$ cat src/rtl/pre_hash_pe_dispatcher_pkg.sv
// Shared sizing for the hash-PE scatter stage.
// Derived log2 widths and the dispatcher state type.
package pre_hash_pe_dispatcher_pkg;

    localparam int HASH_ISSUE_WIDTH      = 8;
    localparam int NUM_HASH_PE           = 8;
    localparam int ADDR_WIDTH            = 16;
    localparam int HASH_BITS             = 8;
    localparam int NUM_HASH_PE_LOG2      = $clog2(NUM_HASH_PE);
    localparam int HASH_ISSUE_WIDTH_LOG2 = $clog2(HASH_ISSUE_WIDTH);

    typedef enum logic {
        ST_IDLE     = 1'b0,
        ST_DISPATCH = 1'b1
    } disp_state_t;

    function automatic int clog2_min1(input int v);
        return (v > 1) ? $clog2(v) : 1;
    endfunction

endpackage

$ cat src/rtl/pre_hash_pe_dispatcher_bank_priority_grant.sv
// Per-bank arbiter: picks the lowest-index pending position
// whose bank id matches this PE.
module bank_priority_grant
    import pre_hash_pe_dispatcher_pkg::*;
#(
    parameter int ISSUE_W = HASH_ISSUE_WIDTH,
    parameter int NUM_PE  = NUM_HASH_PE,
    parameter int PE_ID   = 0,
    localparam int PL     = clog2_min1(NUM_PE),
    localparam int IL     = clog2_min1(ISSUE_W)
) (
    input  logic [ISSUE_W-1:0]    i_pending,
    input  logic [ISSUE_W*PL-1:0] i_bank,
    output logic                  o_grant,
    output logic [IL-1:0]         o_idx
);

    // Scan high to low so the lowest matching index wins.
    always_comb begin
        o_grant = 1'b0;
        o_idx   = '0;
        for (int i = ISSUE_W - 1; i >= 0; i--) begin
            if (i_pending[i] && (i_bank[i*PL +: PL] == PL'(PE_ID))) begin
                o_grant = 1'b1;
                o_idx   = IL'(i);
            end
        end
    end

endmodule

$ cat src/rtl/pre_hash_pe_dispatcher.sv
// Scatters one row of hashed byte positions onto the hash PE banks,
// serializing bank collisions over several output beats.
module pre_hash_pe_dispatcher
    import pre_hash_pe_dispatcher_pkg::*;
#(
    parameter int ISSUE_W = HASH_ISSUE_WIDTH,
    parameter int NUM_PE  = NUM_HASH_PE,
    parameter int AW      = ADDR_WIDTH,
    parameter int HW      = HASH_BITS
) (
    input  logic                 clk,
    input  logic                 rst_n,
    input  logic                 input_valid,
    input  logic [AW-1:0]        input_head_addr,
    input  logic [ISSUE_W-1:0]   input_row_mask,
    input  logic [ISSUE_W*HW-1:0] input_hash_vec,
    input  logic                 input_delim,
    input  logic [ISSUE_W*8-1:0] input_data,
    output logic                 input_ready,
    output logic                 output_valid,
    output logic [NUM_PE-1:0]    output_mask,
    output logic [NUM_PE*AW-1:0] output_addr_vec,
    output logic [NUM_PE*HW-1:0] output_hash_vec,
    output logic [NUM_PE-1:0]    output_delim_vec,
    output logic [ISSUE_W*8-1:0] output_data,
    output logic                 output_last,
    input  logic                 output_ready
);

    localparam int PL = clog2_min1(NUM_PE);
    localparam int IL = clog2_min1(ISSUE_W);

    disp_state_t          r_state;
    logic [ISSUE_W-1:0]   r_pending;
    logic [AW-1:0]        r_head;
    logic [ISSUE_W*HW-1:0] r_hash;
    logic                 r_delim;
    logic [ISSUE_W*8-1:0] r_data;

    logic                 w_busy;
    logic [ISSUE_W*PL-1:0] w_bank;
    logic [NUM_PE-1:0]    w_grant;
    logic [IL-1:0]        w_idx [NUM_PE];
    logic [ISSUE_W-1:0]   w_granted;
    logic                 w_in_hs;
    logic                 w_out_hs;

    assign w_busy = (r_state == ST_DISPATCH);

    always_comb begin
        w_bank = '0;
        for (int i = 0; i < ISSUE_W; i++) begin
            w_bank[i*PL +: PL] = r_hash[i*HW +: PL];
        end
    end

    for (genvar p = 0; p < NUM_PE; p++) begin : g_pe
        bank_priority_grant #(
            .ISSUE_W (ISSUE_W),
            .NUM_PE  (NUM_PE),
            .PE_ID   (p)
        ) u_grant (
            .i_pending (r_pending),
            .i_bank    (w_bank),
            .o_grant   (w_grant[p]),
            .o_idx     (w_idx[p])
        );
    end

    // Lanes without a grant drive zero so idle lanes are deterministic.
    always_comb begin
        w_granted       = '0;
        output_addr_vec = '0;
        output_hash_vec = '0;
        for (int p = 0; p < NUM_PE; p++) begin
            if (w_grant[p]) begin
                w_granted[w_idx[p]]       = 1'b1;
                output_addr_vec[p*AW +: AW] = r_head + AW'(w_idx[p]);
                output_hash_vec[p*HW +: HW] = r_hash[w_idx[p]*HW +: HW];
            end
        end
    end

    assign output_mask      = w_grant;
    assign output_last      = w_busy & ~|(r_pending & ~w_granted);
    assign output_delim_vec = {NUM_PE{r_delim & output_last}} & w_grant;
    assign output_valid     = w_busy;
    assign output_data      = r_data;
    assign input_ready      = ~w_busy | (output_last & output_ready);

    assign w_in_hs  = input_valid & input_ready;
    assign w_out_hs = w_busy & output_ready;

    always_ff @(posedge clk or negedge rst_n) begin
        if (!rst_n) begin
            r_state   <= ST_IDLE;
            r_pending <= '0;
            r_head    <= '0;
            r_hash    <= '0;
            r_delim   <= 1'b0;
            r_data    <= '0;
        end else if (w_in_hs) begin
            r_state   <= ST_DISPATCH;
            r_pending <= input_row_mask;
            r_head    <= input_head_addr;
            r_hash    <= input_hash_vec;
            r_delim   <= input_delim;
            r_data    <= input_data;
        end else if (w_out_hs) begin
            r_pending <= r_pending & ~w_granted;
            if (output_last) begin
                r_state <= ST_IDLE;
            end
        end
    end

endmodule

$ cat config.mk
export PLATFORM = ihp-sg13g2
export DESIGN_NAME = pre_hash_pe_dispatcher
export DESIGN_NICKNAME = d
export VERILOG_FILES = /design/src/rtl/pre_hash_pe_dispatcher_pkg.sv /design/src/rtl/pre_hash_pe_dispatcher_bank_priority_grant.sv /design/src/rtl/pre_hash_pe_dispatcher.sv
export SDC_FILE = /design/constraint.sdc
export NUM_CORES = 1
export LEC_CHECK = 0
export BUFFER_PORTS_ARGS = -buffer_cell sg13g2_buf_1
export CORE_ASPECT_RATIO = 0.7
export CORE_MARGIN = 24
export CORE_UTILIZATION = 50
export CTS_BUF_LIST = sg13g2_buf_8
export DETAILED_ROUTE_END_ITERATION = 10
export GPL_TIMING_DRIVEN = 0
export PLACE_DENSITY_LB_ADDON = 0.12
export RECOVER_POWER = 100
export SYNTH_ARGS = -nofsm -noshare
export SYNTH_HDL_FRONTEND = slang
export SYNTH_SLANG_ARGS = --single-unit
$ cat constraint.sdc
create_clock -name clk -period 2.9 [get_ports clk]
set_clock_uncertainty 0.2 [all_clocks]
set_input_delay 0.29 -clock clk [delete_from_list [all_inputs] [get_ports clk]]
set_output_delay 0.29 -clock clk [all_outputs]
set_load 0.03 [all_outputs]
$ cat ihp-sg13g2_excerpts/config.mk
# Some lines of ihp-sg13g2/config.mk
# A value set with ?= is a default, which the design's own settings replace.
export DONT_USE_CELLS += \
sg13g2_lgcp_1 \
sg13g2_sighold \
sg13g2_slgcp_1 \
sg13g2_dfrbp_2
export IO_PLACER_V ?= Metal2
export IO_PLACER_H ?= Metal3
export MIN_ROUTING_LAYER    ?= Metal2
export MAX_ROUTING_LAYER    ?= Metal5
$ cat ihp-sg13g2_excerpts/tech.lef
# Some lines of ihp-sg13g2/lef/sg13g2_tech.lef
LAYER Metal1
  TYPE ROUTING ;
  DIRECTION HORIZONTAL ;
  PITCH 0.42 ;
  WIDTH 0.16 ;
END Metal1
LAYER Metal2
  TYPE ROUTING ;
  DIRECTION VERTICAL ;
  PITCH 0.48 ;
  WIDTH 0.20 ;
END Metal2
LAYER Metal3
  TYPE ROUTING ;
  DIRECTION HORIZONTAL ;
  PITCH 0.42 ;
  WIDTH 0.20 ;
END Metal3
LAYER Metal4
  TYPE ROUTING ;
  DIRECTION VERTICAL ;
  PITCH 0.48 ;
  WIDTH 0.20 ;
END Metal4
LAYER Metal5
  TYPE ROUTING ;
  DIRECTION HORIZONTAL ;
  PITCH 0.42 ;
  WIDTH 0.20 ;
END Metal5
# Some lines of ihp-sg13g2/lef/sg13g2_stdcell.lef
SITE CoreSite
  CLASS CORE ;
  SIZE 0.48 BY 3.78 ;
END CoreSite
$ cat ihp-sg13g2_excerpts/setRC.tcl
# Some lines of ihp-sg13g2/setRC.tcl
# Resistance in kohm and capacitance in pF, per um of wire. Final timing uses extracted values instead.
set_layer_rc -layer Metal2 -resistance 2.53519E-03 -capacitance 1.69121E-04
set_layer_rc -layer Metal3 -resistance 1.54329E-03 -capacitance 1.82832E-04
set_layer_rc -layer Metal4 -resistance 6.31424E-04 -capacitance 1.66454E-04
set_layer_rc -layer Metal5 -resistance 6.84051E-04 -capacitance 8.57431E-05
set_wire_rc -signal -resistance 2.07259E-03 -capacitance 1.73072E-04
set_wire_rc -clock -resistance 2.48603E-03 -capacitance 1.44812E-04
$ cat ihp-sg13g2_excerpts/cells.lib
/* An excerpt, not the whole library; the values are those that the flow read. It holds, for a
   selection of cell families, the type with the most total area after synthesis (run 1). Some cells
   of the worst setup path after synthesis (run 1) are included. Some of that path's arcs have their
   delay table, with only the index points near the path's slews and loads. Of an arc's conditions,
   only those that set its delay on the path are kept. Everything else is left out. */
/* ihp-sg13g2/lib/sg13g2_stdcell_typ_1p20V_25C.lib */
library (sg13g2_stdcell_typ_1p20V_25C) {
  delay_model : table_lookup;
  capacitive_load_unit (1,pf);
  leakage_power_unit : "1pW";
  time_unit : "1ns";
  voltage_unit : "1V";
  input_threshold_pct_fall : 50;
  input_threshold_pct_rise : 50;
  nom_temperature : 25;
  nom_voltage : 1.2;
  output_threshold_pct_fall : 50;
  output_threshold_pct_rise : 50;
  slew_lower_threshold_pct_fall : 20;
  slew_lower_threshold_pct_rise : 20;
  slew_upper_threshold_pct_fall : 80;
  slew_upper_threshold_pct_rise : 80;
  operating_conditions (sg13g2_stdcell_typ_1p20V_25C) {
    process : 1;
    temperature : 25;
    voltage : 1.2;
  }
  lu_table_template (TIMING_DELAY_7x7ds1) {
    variable_1 : input_net_transition;
    variable_2 : total_output_net_capacitance;
  }
  cell (sg13g2_a221oi_1) {
    area : 14.5152;
    pin (Y) {
      direction : "output";
      function : "!((A1*A2)+(B1*B2)+C1)";
      max_capacitance : 0.3;
      timing () {
        related_pin : "B1";
        timing_sense : negative_unate;
        timing_type : combinational;
        when : "(A1 * !A2 * B2 * !C1)";
        cell_rise (TIMING_DELAY_7x7ds1) {
          index_1 ("0.0186, 0.0966");
          index_2 ("0.0234, 0.039, 0.0648");
          values ( \
            "0.296232, 0.433787, 0.660945", \
            "0.32595, 0.464102, 0.691878" \
          );
        }
      }
    }
    pin (A1) {
      direction : "input";
      capacitance : 0.00296655;
      rise_capacitance : 0.00294125;
      fall_capacitance : 0.00299185;
    }
    pin (A2) {
      direction : "input";
      capacitance : 0.00300247;
      rise_capacitance : 0.00305076;
      fall_capacitance : 0.00295419;
    }
    pin (B1) {
      direction : "input";
      capacitance : 0.00292453;
      rise_capacitance : 0.00291621;
      fall_capacitance : 0.00293285;
    }
    pin (B2) {
      direction : "input";
      capacitance : 0.00302059;
      rise_capacitance : 0.00308525;
      fall_capacitance : 0.00295594;
    }
    pin (C1) {
      direction : "input";
      capacitance : 0.0028559;
      rise_capacitance : 0.00293337;
      fall_capacitance : 0.00277843;
    }
  }
  cell (sg13g2_buf_1) {
    area : 7.2576;
    cell_leakage_power : 110.317;
    pin (X) {
      direction : "output";
      function : "A";
      max_capacitance : 0.3;
    }
    pin (A) {
      direction : "input";
      capacitance : 0.00226339;
      rise_capacitance : 0.00229273;
      fall_capacitance : 0.00223405;
    }
  }
  cell (sg13g2_buf_2) {
    area : 9.072;
    pin (X) {
      direction : "output";
      function : "A";
      max_capacitance : 0.6;
      timing () {
        related_pin : "A";
        timing_sense : positive_unate;
        timing_type : combinational;
        cell_rise (TIMING_DELAY_7x7ds1) {
          index_1 ("0.0186, 0.0966");
          index_2 ("0.001, 0.0468");
          values ( \
            "0.0560683, 0.126202", \
            "0.0935084, 0.164723" \
          );
        }
      }
    }
    pin (A) {
      direction : "input";
      capacitance : 0.00261926;
      rise_capacitance : 0.002663;
      fall_capacitance : 0.00257552;
    }
  }
  cell (sg13g2_dfrbpq_1) {
    area : 48.9888;
    cell_leakage_power : 510.516;
    pin (Q) {
      direction : "output";
      function : "IQ";
      max_capacitance : 0.3;
      timing () {
        related_pin : "CLK";
        timing_sense : non_unate;
        timing_type : rising_edge;
        cell_rise (TIMING_DELAY_7x7ds1) {
          index_1 ("0.0186, 0.0966");
          index_2 ("0.001, 0.0234");
          values ( \
            "0.156312, 0.221556", \
            "0.193883, 0.259702" \
          );
        }
      }
    }
    pin (CLK) {
      direction : "input";
      capacitance : 0.00276968;
      rise_capacitance : 0.00296935;
      fall_capacitance : 0.00253673;
    }
    pin (D) {
      direction : "input";
      capacitance : 0.00141962;
      rise_capacitance : 0.00140953;
      fall_capacitance : 0.00142972;
    }
    pin (RESET_B) {
      direction : "input";
      capacitance : 0.00508666;
      rise_capacitance : 0.00509659;
      fall_capacitance : 0.00507838;
    }
    ff (IQ,IQN) {
      clear : "RESET_B'";
      clocked_on : "CLK";
      next_state : "D";
    }
  }
  cell (sg13g2_mux2_1) {
    area : 18.144;
    cell_leakage_power : 246.339;
    pin (X) {
      direction : "output";
      function : "(!S*A0)+(S*A1)";
      max_capacitance : 0.3;
    }
    pin (A0) {
      direction : "input";
      capacitance : 0.00278055;
      rise_capacitance : 0.00282301;
      fall_capacitance : 0.00273808;
    }
    pin (A1) {
      direction : "input";
      capacitance : 0.00288461;
      rise_capacitance : 0.0029269;
      fall_capacitance : 0.00284232;
    }
    pin (S) {
      direction : "input";
      capacitance : 0.00505031;
      rise_capacitance : 0.00509659;
      fall_capacitance : 0.00500403;
    }
  }
  cell (sg13g2_nand2_1) {
    area : 7.2576;
    cell_leakage_power : 81.2456;
    pin (Y) {
      direction : "output";
      function : "!(A*B)";
      max_capacitance : 0.3;
      timing () {
        related_pin : "B";
        timing_sense : negative_unate;
        timing_type : combinational;
        cell_fall (TIMING_DELAY_7x7ds1) {
          index_1 ("0.0186, 0.0966");
          index_2 ("0.001, 0.0234");
          values ( \
            "0.0350609, 0.128175", \
            "0.0596944, 0.16506" \
          );
        }
      }
    }
    pin (A) {
      direction : "input";
      capacitance : 0.00288593;
      rise_capacitance : 0.00292764;
      fall_capacitance : 0.00284422;
    }
    pin (B) {
      direction : "input";
      capacitance : 0.00297812;
      rise_capacitance : 0.00309603;
      fall_capacitance : 0.0028602;
    }
  }
  cell (sg13g2_o21ai_1) {
    area : 9.072;
    pin (Y) {
      direction : "output";
      function : "!((A1+A2)*B1)";
      max_capacitance : 0.3;
      timing () {
        related_pin : "A1";
        timing_sense : negative_unate;
        timing_type : combinational;
        cell_fall (TIMING_DELAY_7x7ds1) {
          index_1 ("0.0186, 0.0966, 0.174");
          index_2 ("0.001, 0.0234");
          values ( \
            "0.0463427, 0.141384", \
            "0.0732122, 0.176555", \
            "0.089886, 0.206298" \
          );
        }
      }
    }
    pin (A1) {
      direction : "input";
      capacitance : 0.00337155;
      rise_capacitance : 0.00346418;
      fall_capacitance : 0.00327892;
    }
    pin (A2) {
      direction : "input";
      capacitance : 0.0033406;
      rise_capacitance : 0.00352754;
      fall_capacitance : 0.00315366;
    }
    pin (B1) {
      direction : "input";
      capacitance : 0.00320963;
      rise_capacitance : 0.00329962;
      fall_capacitance : 0.00311964;
    }
  }
}
Yosys cells after proc, flatten, opt, wreduce, memory -nomap -nowiden. Index checks and enable logic that the tools add are counted.

Register bits: 154. Bits in latches: 0. Memory bits (writable): 0. ROM bits: 0. Input bits: 157. Output and inout port bits: 275. Word-level logic and storage cells: 369. Memories: 0.

Add/subtract/negate cells: 8. Multiply operators: 0. Div/mod/pow operators: 0. Order comparisons: 16. Eq/ne operators: 56. Shift-type cells: 8. Mux-type cells: 173. Bitwise logic cells: 17. Reduce and logical (&&, ||, !) cells: 85.

Operators by type and width (count): indexed part select 64 x 7 -> 8 bit (8); two-way mux 3 bit (64); two-way mux 8 bit (18); adder 16 x 3 -> 16 bit (8); two-way mux 16 bit (8); equality test 3 bit (second input constant) (32); two-way mux 1 bit (75); logical AND 1 bit (72); OR 8 bit (7); equality test 3 x 2 -> 1 bit (second input constant) (16); less-than comparator 3 x 4 -> 1 bit (second input constant) (8); demux 1 bit (select 3 bit) (8); equality test 3 x 1 -> 1 bit (second input constant) (8); >= comparator 3 x 1 -> 1 bit (second input constant) (8); logical NOT 3 bit (8); bitwise AND 8 bit (2); inverter 8 bit (1); OR reduction 8 bit (1); bitwise AND 1 bit (5); nonzero test 2 bit (2); AND reduction 2 bit (1); logical NOT 1 bit (1); inverter 1 bit (1); OR 1 bit (1).

Logic depth before layout (Yosys ltp). Gate-level depths: netlist (run 1).

Word-level depth: 39. Depth in mapped cells: 17. Gate-level depth less buffers: 9.

By module. From an unflattened synthesis (run 1), not the netlist that was laid out.

Cell total of the unflattened synthesis: 2531. Area, all modules: 34884.9 um2.

By module, submodules not included: pre_hash_pe_dispatcher (instances 1, cells each 2277, area each 32485.0 um2, sequential area each 7544.3 um2); bank_priority_grant at g_pe[1].u_grant ... (instances 3, cells each 35, area each 331.8 um2, sequential area each 0.0 um2); bank_priority_grant at g_pe[3].u_grant ... (instances 3, cells each 31, area each 277.6 um2, sequential area each 0.0 um2); bank_priority_grant at g_pe[0].u_grant (instances 1, cells each 32, area each 342.9 um2, sequential area each 0.0 um2); bank_priority_grant at g_pe[7].u_grant (instances 1, cells each 24, area each 228.6 um2, sequential area each 0.0 um2).

Least setup slack after synthesis (run 1). Ideal clock, no wire load.

Kind: register -> output. Start point: register r_hash[25]. End point: output port output_addr_vec[105]. Arrival time: 1.842 ns. Data required time: 2.410 ns. Setup slack: 0.568 ns. Stages on the path, launching flop included: 16. Path buffers: 6. Cells stage by stage: dfrbpq_1 buf_4 nor2b_1 buf_4 and2_1 buf_1 o21ai_1 o21ai_1 buf_4 nand4_1 nand2_2 a21o_1 buf_2 buf_4 nand2_1 a221oi_1.

Word-level cells in the longest chain between the ends: 8. Elaborated cells on any way between the ends: 12. Those cells by class: 1 x add/sub; 1 x eq/ne; 9 x mux; 1 x reduce/logical.

RTL lines: from (decl) (line pre_hash_pe_dispatcher.sv:36) `logic [ISSUE_W*HW-1:0] r_hash;`; from (signal assigned) (line pre_hash_pe_dispatcher.sv:106) `r_hash <= input_hash_vec;`; equality test 3 bit (*) (line pre_hash_pe_dispatcher_bank_priority_grant.sv:23) `if (i_pending[i] && (i_bank[i*PL +: PL] == PL'(PE_ID))) begin`; logical AND 1 bit (*) (line pre_hash_pe_dispatcher_bank_priority_grant.sv:23); two-way mux 3 bit (4 in series) (line pre_hash_pe_dispatcher_bank_priority_grant.sv:23); adder 16 x 3 -> 16 bit (line pre_hash_pe_dispatcher.sv:78) `output_addr_vec[p*AW +: AW] = r_head + AW'(w_idx[p]);`; two-way mux 16 bit (*) (line pre_hash_pe_dispatcher.sv:76) `if (w_grant[p]) begin`; to (decl) (line pre_hash_pe_dispatcher.sv:22) `output logic [NUM_PE*AW-1:0] output_addr_vec,`.

Mark *: on every way between the ends. The rest lies on a longest branch, timed or not.

Worst setup path in the final report (run 1).
Start point: register r_pending[7]. End point: output port output_addr_vec[52].

Word-level cells in the longest chain between the ends: 11. Elaborated cells on any way between the ends: 19. Those cells by class: 1 x add/sub; 17 x mux; 1 x reduce/logical.

RTL lines: from (decl) (line pre_hash_pe_dispatcher.sv:34) `logic [ISSUE_W-1:0] r_pending;`; from (signal assigned) (line pre_hash_pe_dispatcher.sv:104) `r_pending <= input_row_mask;`; from (signal assigned) (line pre_hash_pe_dispatcher.sv:110) `r_pending <= r_pending & ~w_granted;`; logical AND 1 bit (*) (line pre_hash_pe_dispatcher_bank_priority_grant.sv:23); two-way mux 3 bit (8 in series) (line pre_hash_pe_dispatcher_bank_priority_grant.sv:23); adder 16 x 3 -> 16 bit (line pre_hash_pe_dispatcher.sv:78); two-way mux 16 bit (*) (line pre_hash_pe_dispatcher.sv:76).

Marked as above.

Cells and area after synthesis (run 1), for the excerpt's cell types.
Cells by type: dfrbpq_1 (count 154, area 7544.3 um2); mux2_1 (count 234, area 4245.7 um2); buf_1 (count 180, area 1306.4 um2); nand2_1 (count 180, area 1306.4 um2); a221oi_1 (count 71, area 1030.6 um2); o21ai_1 (count 98, area 889.1 um2); buf_2 (count 67, area 607.8 um2); other types (30) (count 880, area 9743.3 um2); total (count 1864, area 26673.5 um2).

Slew, load and delay along the worst setup path after synthesis (run 1). Ideal clock, no wire load.

Kind: register -> output. Launch clock arrival: 0.0000 ns.

Arcs: dfrbpq_1 (arc CLK->Q, transitions rise->rise, input transition 0.0000 ns, output load 0.0039 pF, arc delay 0.1557 ns, output arrival 0.1557 ns); buf_4 (arc A->X, transitions rise->rise, input transition 0.0281 ns, output load 0.0221 pF, arc delay 0.0932 ns, output arrival 0.2489 ns); nor2b_1 (arc B_N->Y, transitions rise->rise, input transition 0.0395 ns, output load 0.0039 pF, arc delay 0.0976 ns, output arrival 0.3465 ns); buf_4 (arc A->X, transitions rise->rise, input transition 0.0517 ns, output load 0.0181 pF, arc delay 0.1026 ns, output arrival 0.4492 ns); and2_1 (arc A->X, transitions rise->rise, input transition 0.0366 ns, output load 0.0023 pF, arc delay 0.0777 ns, output arrival 0.5269 ns); buf_1 (arc A->X, transitions rise->rise, input transition 0.0243 ns, output load 0.0095 pF, arc delay 0.0771 ns, output arrival 0.6040 ns); o21ai_1 (arc A1->Y, transitions rise->fall, input transition 0.0488 ns, output load 0.0088 pF, arc delay 0.0910 ns, output arrival 0.6950 ns); o21ai_1 (arc A2->Y, transitions fall->rise, input transition 0.0730 ns, output load 0.0039 pF, arc delay 0.0997 ns, output arrival 0.7947 ns); buf_4 (arc A->X, transitions rise->rise, input transition 0.0820 ns, output load 0.0317 pF, arc delay 0.1302 ns, output arrival 0.9249 ns); nand4_1 (arc D->Y, transitions rise->fall, input transition 0.0503 ns, output load 0.0083 pF, arc delay 0.1522 ns, output arrival 1.0771 ns); nand2_2 (arc A->Y, transitions fall->rise, input transition 0.1403 ns, output load 0.0140 pF, arc delay 0.0735 ns, output arrival 1.1506 ns); a21o_1 (arc A1->X, transitions rise->rise, input transition 0.0598 ns, output load 0.0027 pF, arc delay 0.1050 ns, output arrival 1.2556 ns); buf_2 (arc A->X, transitions rise->rise, input transition 0.0279 ns, output load 0.0065 pF, arc delay 0.0690 ns, output arrival 1.3246 ns); buf_4 (arc A->X, transitions rise->rise, input transition 0.0260 ns, output load 0.0305 pF, arc delay 0.0989 ns, output arrival 1.4235 ns); nand2_1 (arc B->Y, transitions rise->fall, input transition 0.0473 ns, output load 0.0029 pF, arc delay 0.0526 ns, output arrival 1.4761 ns); a221oi_1 (arc B1->Y, transitions fall->rise, input transition 0.0497 ns, output load 0.0300 pF, arc delay 0.3664 ns, output arrival 1.8424 ns).

Arrival time: 1.8424 ns. Data required time: 2.4100 ns. Setup slack: 0.5676 ns.

==> results of run 1 <==
path summary, 6_finish.rpt:
kind                            startpoint                  end  slack, ns
max                           r_pending[7]  output_addr_vec[52]      -0.02
min                           output_ready         output_valid       0.08
max reg2reg                   r_pending[3]      output_data[55]       0.10
min reg2reg                output_data[10]      output_data[10]       0.11
max in group asynchronous            rst_n      output_data[16]       1.10
min in group asynchronous            rst_n           r_hash[58]       0.43
area by class of cell:
type / instances / area (sq um)
Clock buffer: 49 / 1160
Multi-Input combinational cell: 1334 / 15400
Inverter: 42 / 236
Clock inverter: 6 / 32.7
Sequential cell: 154 / 7570
Tie cell: 12 / 87.1
Timing Repair Buffer: 926 / 9570
Fill cell: 2310 / 14400
Buffer: 292 / 3700
state kept, by name (all words and copies together), names as in the netlist:
| register | count |
|---|---|
| output_data | 64 |
| r_delim | 1 |
| r_pending | 8 |
| r_head | 16 |
| output_valid | 1 |
| r_hash | 64 |
placed cells by master, fill, tap and decap left out, types with 26 or more instances in the layout:
| cell type | n |
|---|---|
| buf_1 | 746 |
| mux2_1 | 234 |
| nand2_1 | 169 |
| dlygate4sd3_1 | 154 |
| buf_8 | 141 |
| dfrbpq_1 | 141 |
| buf_2 | 134 |
| nor2_1 | 122 |
| o21ai_1 | 98 |
| a22oi_1 | 97 |
| a21oi_1 | 80 |
| buf_4 | 72 |
| a221oi_1 | 71 |
| nand3_1 | 63 |
| and2_1 | 57 |
| inv_1 | 46 |
| xnor2_1 | 39 |
| or3_1 | 36 |
| nand4_1 | 34 |
| nor2_2 | 31 |
| nor2b_1 | 26 |
layer usage:
metal,share of wire (%),routed length [um],vias up
Metal4,8.5,9030,187
Metal1,-,-,8458
Metal3,46,48600,1389
Metal2,43,45200,8508
Metal5,2.9,3060,-
cell families (layout without fill, tap and decap cells):
logic type	count (synthesis)	count (layout)	synth area share, %
AO/OA/AOI/OAI	380	380	15.2
flip-flops	154	154	28.3
AND/OR/NAND/NOR	678	678	23.1
other	1	12	0.0272
buffers and inverters	375	1315	15.2
XOR/XNOR	42	42	2.29
multiplexers	234	234	15.9
worst max-delay path, cell delays in order, from the launching register on:
cell      delay [ns]
dfrbpq_2        0.24
nor2b_2         0.17
nand3_1         0.10
buf_2           0.13
o21ai_1         0.12
a221oi_1        0.11
buf_4           0.11
nand3b_1        0.11
buf_2           0.11
a221oi_1        0.20
buf_1           0.13
nor2_2          0.06
buf_8           0.10
buf_16          0.07
nand3b_1        0.12
a21oi_2         0.12
buf_8           0.10
metrics by stage:
stage          setup slack [ns]  instance area [sq um]  util (%)  hold slack, ns
6_report                -0.0160                  37800      72.4          0.0818
5_1_grt                  -0.156                  37800      72.4          0.0618
4_1_cts                -0.00894                  36300      69.5          0.0518
3_5_place_dp              -1.10                  31000      59.4           0.109
3_3_place_gp              -1.73                  29800      57.1           0.106
2_1_floorplan             0.568                  26800         -          0.0992
cells in the mapped netlist (all sizes together), types with 34 or more instances:
cell type  count  area share (%)
a221oi        71             3.9
nand3         63             2.1
buf          333              14
mux2         234              16
a22oi         97             3.9
a21oi        103             3.5
nor2         153             4.4
dfrbpq       154              28
nand4         34             1.4
nand2        187             5.2
o21ai         98             3.3
inv           42            0.86
xnor2         39             2.1
and2          65             2.2
or3           36             1.7
nor2b         41             1.5
repair_timing:
action | CTS | global route
pin swaps | 62 | 81
endpoints found under the setup margin | 300 | 280
gates resized for setup | 250 | 217
setup buffers | 115 | 86
hold buffers | 154 | 0
endpoints found under the hold margin | 153 | 0
==> reports/metrics.cfg, run 1 <==
[sta]
period_needed_ns=2.92
setup-tns-final_ns=-0.0183
slew_headroom_pct=80.2
tightest_slew_ns=0.497
worst_slack_ns=-0.0160
timing.fmax_mhz=343
slew_violations=0
rsz0062_at_grt=true
setup_violations=3
hold_violations=0
drv_fanout=1
fin_crit_sh_pct=101

[critical_path]
worstPathMaxFanout=8
crit_arrival_ns=2.43
startpoint_type=register
reg2reg_depth=21
worstSetupPathType=register to primary output
endpoint_kind=primary output
worst_ep_required_time_ns=2.41

[placement]
dp_cells=2456
placement.io_buffers=418
dpl.hpwl_mm=82.7
gp_congestion=0.620

[global_route]
grt-ovfl-total=0
grt_pass1_vias=17800
use_metal2_pct=36.4
grt_pass1_wl_mm=147
use_metal4_pct=1.46
antenna_found_initial=0
grt_max_degree=17
use_metal3_pct=28.9
busiest_layer=Metal2
grt_usage_pct=16.8

[layout]
drive_gt1_share_pct=18.2
nets=2968
antenna_cells=0
fin_cells=2815
area_growth_pct=41.7

[floorplan]
design.core.area_sq_mm=0.0522
dieHeight_um=241
fp.dieW_um=324
die_area_sq_mm=0.0782
start_util_pct=51.1
ios=432
tapCellCount=0
rows=50

[route]
remaining_drc_errors=0
dr.first_iter.drc_count=2401
drt-wirelength-per-cell_um=37.6
drt.antenna.violating_nets=0
postRouteWirelength_mm=106
vias=18500
viasPerCell=6.59
drt_pass1_iterations=8

[clock_tree]
cts.sinks=154
cts-root-buf=buf_8
cts_made_buffers=49
cts.htree.levels=5
cts.reportedPaths.clkPinSlew_ns=0.03
clock_path_buffers=3
clk_latency_ns=0.32
cts_tree=built

[synth]
ys_ff_latch=154
syn_area_per_cell_sq_um=14.3
yosys_warnings=1
syn_inst=1864
ys_types=37
syn_area_sq_mm=0.0267
ys_seq_area_share_pct=28.3
synth_flop_cell=dfrbpq_1

[min_path]
hp-class=primary input to register
min_path_cells=3

[outcome]
failed_checks=max-fanout violations, negative setup slack
outcome=finished with violations

[run]
cap_viol_max_count=0

Power of run 1 is not shown: default switching activity piles up to over one toggle a cycle in this logic, so the estimate is an artifact.
==> run 2, diff against run 1 <==
BUFFER_PORTS_ARGS = default   (was -buffer_cell sg13g2_buf_1)
DONT_BUFFER_PORTS = 1   (was default)
==> reports/metrics.cfg, run 2 (synthesized netlist as in run 1, its figures left out) <==
[outcome]
outcome=finished with violations
failed_checks=negative hold slack, max-fanout violations, negative setup slack

[sta]
tightest_slew_ns=0.580
drv_fanout=1
fin_crit_sh_pct=103
period_needed_ns=3.00
setup_violations=13
worst_slack_ns=-0.100
hold_violations=36
holdWs_ns=-0.0897
timing.fmax_mhz=333
rsz0062_at_grt=true
slew_headroom_pct=76.9
slew_violations=0

[route]
vias=17100
metal3_length_mm=47.7
drt.antenna.violating_nets=0
remaining_drc_errors=0
postRouteWirelength_mm=102
drt_pass1_iterations=5
viasPerCell=7.11
dr_wl_metal4_mm=8.07
drt-wirelength-per-cell_um=42.6
metal2_length_mm=43.5
top_layer_used=Metal5
dr.first_iter.drc_count=1927

[clock_tree]
clk_latency_ns=0.31
cts_tree=built
cts_made_buffers=49
clock_path_buffers=3
cts-root-buf=buf_8
cts.reportedPaths.clkPinSlew_ns=0.03
cts.htree.levels=5
cts.sinks=154

[critical_path]
crit_chain=buf_2 > and2_1 > buf_8 > a22oi_1 > buf_4 > and4_1 > buf_8 > nand2b_1 > nor4_2 > or2_1 > nor4_2 > buf_2 > nand4_1 > buf_4 > nor2_2
worst_ep_required_time_ns=2.41
slowest_delay_ns=0.36
crit_slowest_cell=nand4_1
startpoint_type=register
worstSetupPathType=register to primary output
worstPathMaxFanout=8
endpoint_kind=primary output
crit_arrival_ns=2.51

[layout]
nets=2552
drive_gt1_share_pct=21.6
final_common_cell=buf_1
antenna_cells=0
area_growth_pct=30.3
fillers=2556
layout_common_cells=buf_1 (409), mux2_1 (229), nand2_1 (161)
final_core_util_pct=66.7

[floorplan]
tapCellCount=0
fp.dieW_um=324
die_area_sq_mm=0.0782
design.core.area_sq_mm=0.0522
ios=432
start_util_pct=51.1
rows=50
dieHeight_um=241

[min_path]
hp-class=primary input to asynchronous set/reset pin

[global_route]
grt_pass1_vias=16200
grt_max_degree=150
grt_pass1_wl_mm=140
grt_usage_pct=16.2
antenna_found_initial=0
grt-ovfl-total=0

[placement]
dpl.hpwl_mm=78.5
gp_congestion=0.624
placement.io_buffers=0

[run]
cap_viol_max_count=0

[run 2: changes by cell type in the layout (fill, tap and decap cells not counted), moves of 10 or more]
cell     previous run  this run
buf_1             746       409
a21oi_2            23        58
nor2_1            122        88
a21oi_1            80        45
buf_2             134        78
nor2_2             31        65
buf_4              72        62
buf_8             141       124
[run 2: final timing paths]
path / endpoint / cells past startpoint / slack, ns / start
max: output_delim_vec[0] / 15 / -0.10 / r_pending[0]
min: r_hash[4] / 0 / -0.09 / rst_n
max reg2reg: output_data[43] / 19 / 0.11 / r_hash[9]
min reg2reg: r_delim / 1 / 0.12 / r_delim
max in group asynchronous: output_data[61] / 1 / 2.07 / rst_n
min in group clk: r_pending[2] / 4 / 0.09 / output_ready
[run 2: layout make-up]
class,count,area (sq um),share of cell area (%)
plain buffers,290,3790,10.9
clock buffers,49,1160,3.32
clock inverters,6,32.7,0.0939
inverters,42,232,0.668
multi-input cells,1334,15800,45.5
flip-flops and latches,154,7570,21.8
tie cells,12,87.1,0.250
repair buffers,512,6070,17.5
[run 2: critical path: cells and delay by family, from the launching register on]
| kind | cells | cell delay (ns) |
|---|---|---|
| buffers and inverters | 6 | 0.72 |
| AO/OA/AOI/OAI | 1 | 0.11 |
| flip-flops | 1 | 0.19 |
| AND/OR/NAND/NOR | 8 | 1.19 |
[run 2: repair_timing]
item                                    in CTS  in global routing
pin swaps                                   93                118
endpoints found under the setup margin     297                286
setup buffers                              129                 96
resized for setup                          218                194
hold buffers                               156                  1
hold endpoints to repair                   160                  3
[run 2: per-stage QoR]
stage               setup TNS, ns  instance area [sq um]  std cells  setup WS (ns)
finish                     -0.844                  34800       2399         -0.100
global route                -5.75                  34800       2399         -0.207
CTS                         -1.64                  33300       2331         -0.191
detailed placement         -99.43                  27700       2011          -1.11
global placement            -1.05                  26800       1875         -0.133
floorplan                       0                  26800       1875          0.568
[run 2: layer usage]
metal	GRT usage, %	up-vias
Metal4	1.53	166
Metal2	34.4	8043
Metal1	-	7621
Metal3	28.2	1222
Metal5	1.24	-
Power of run 2 is left out for the same reason.
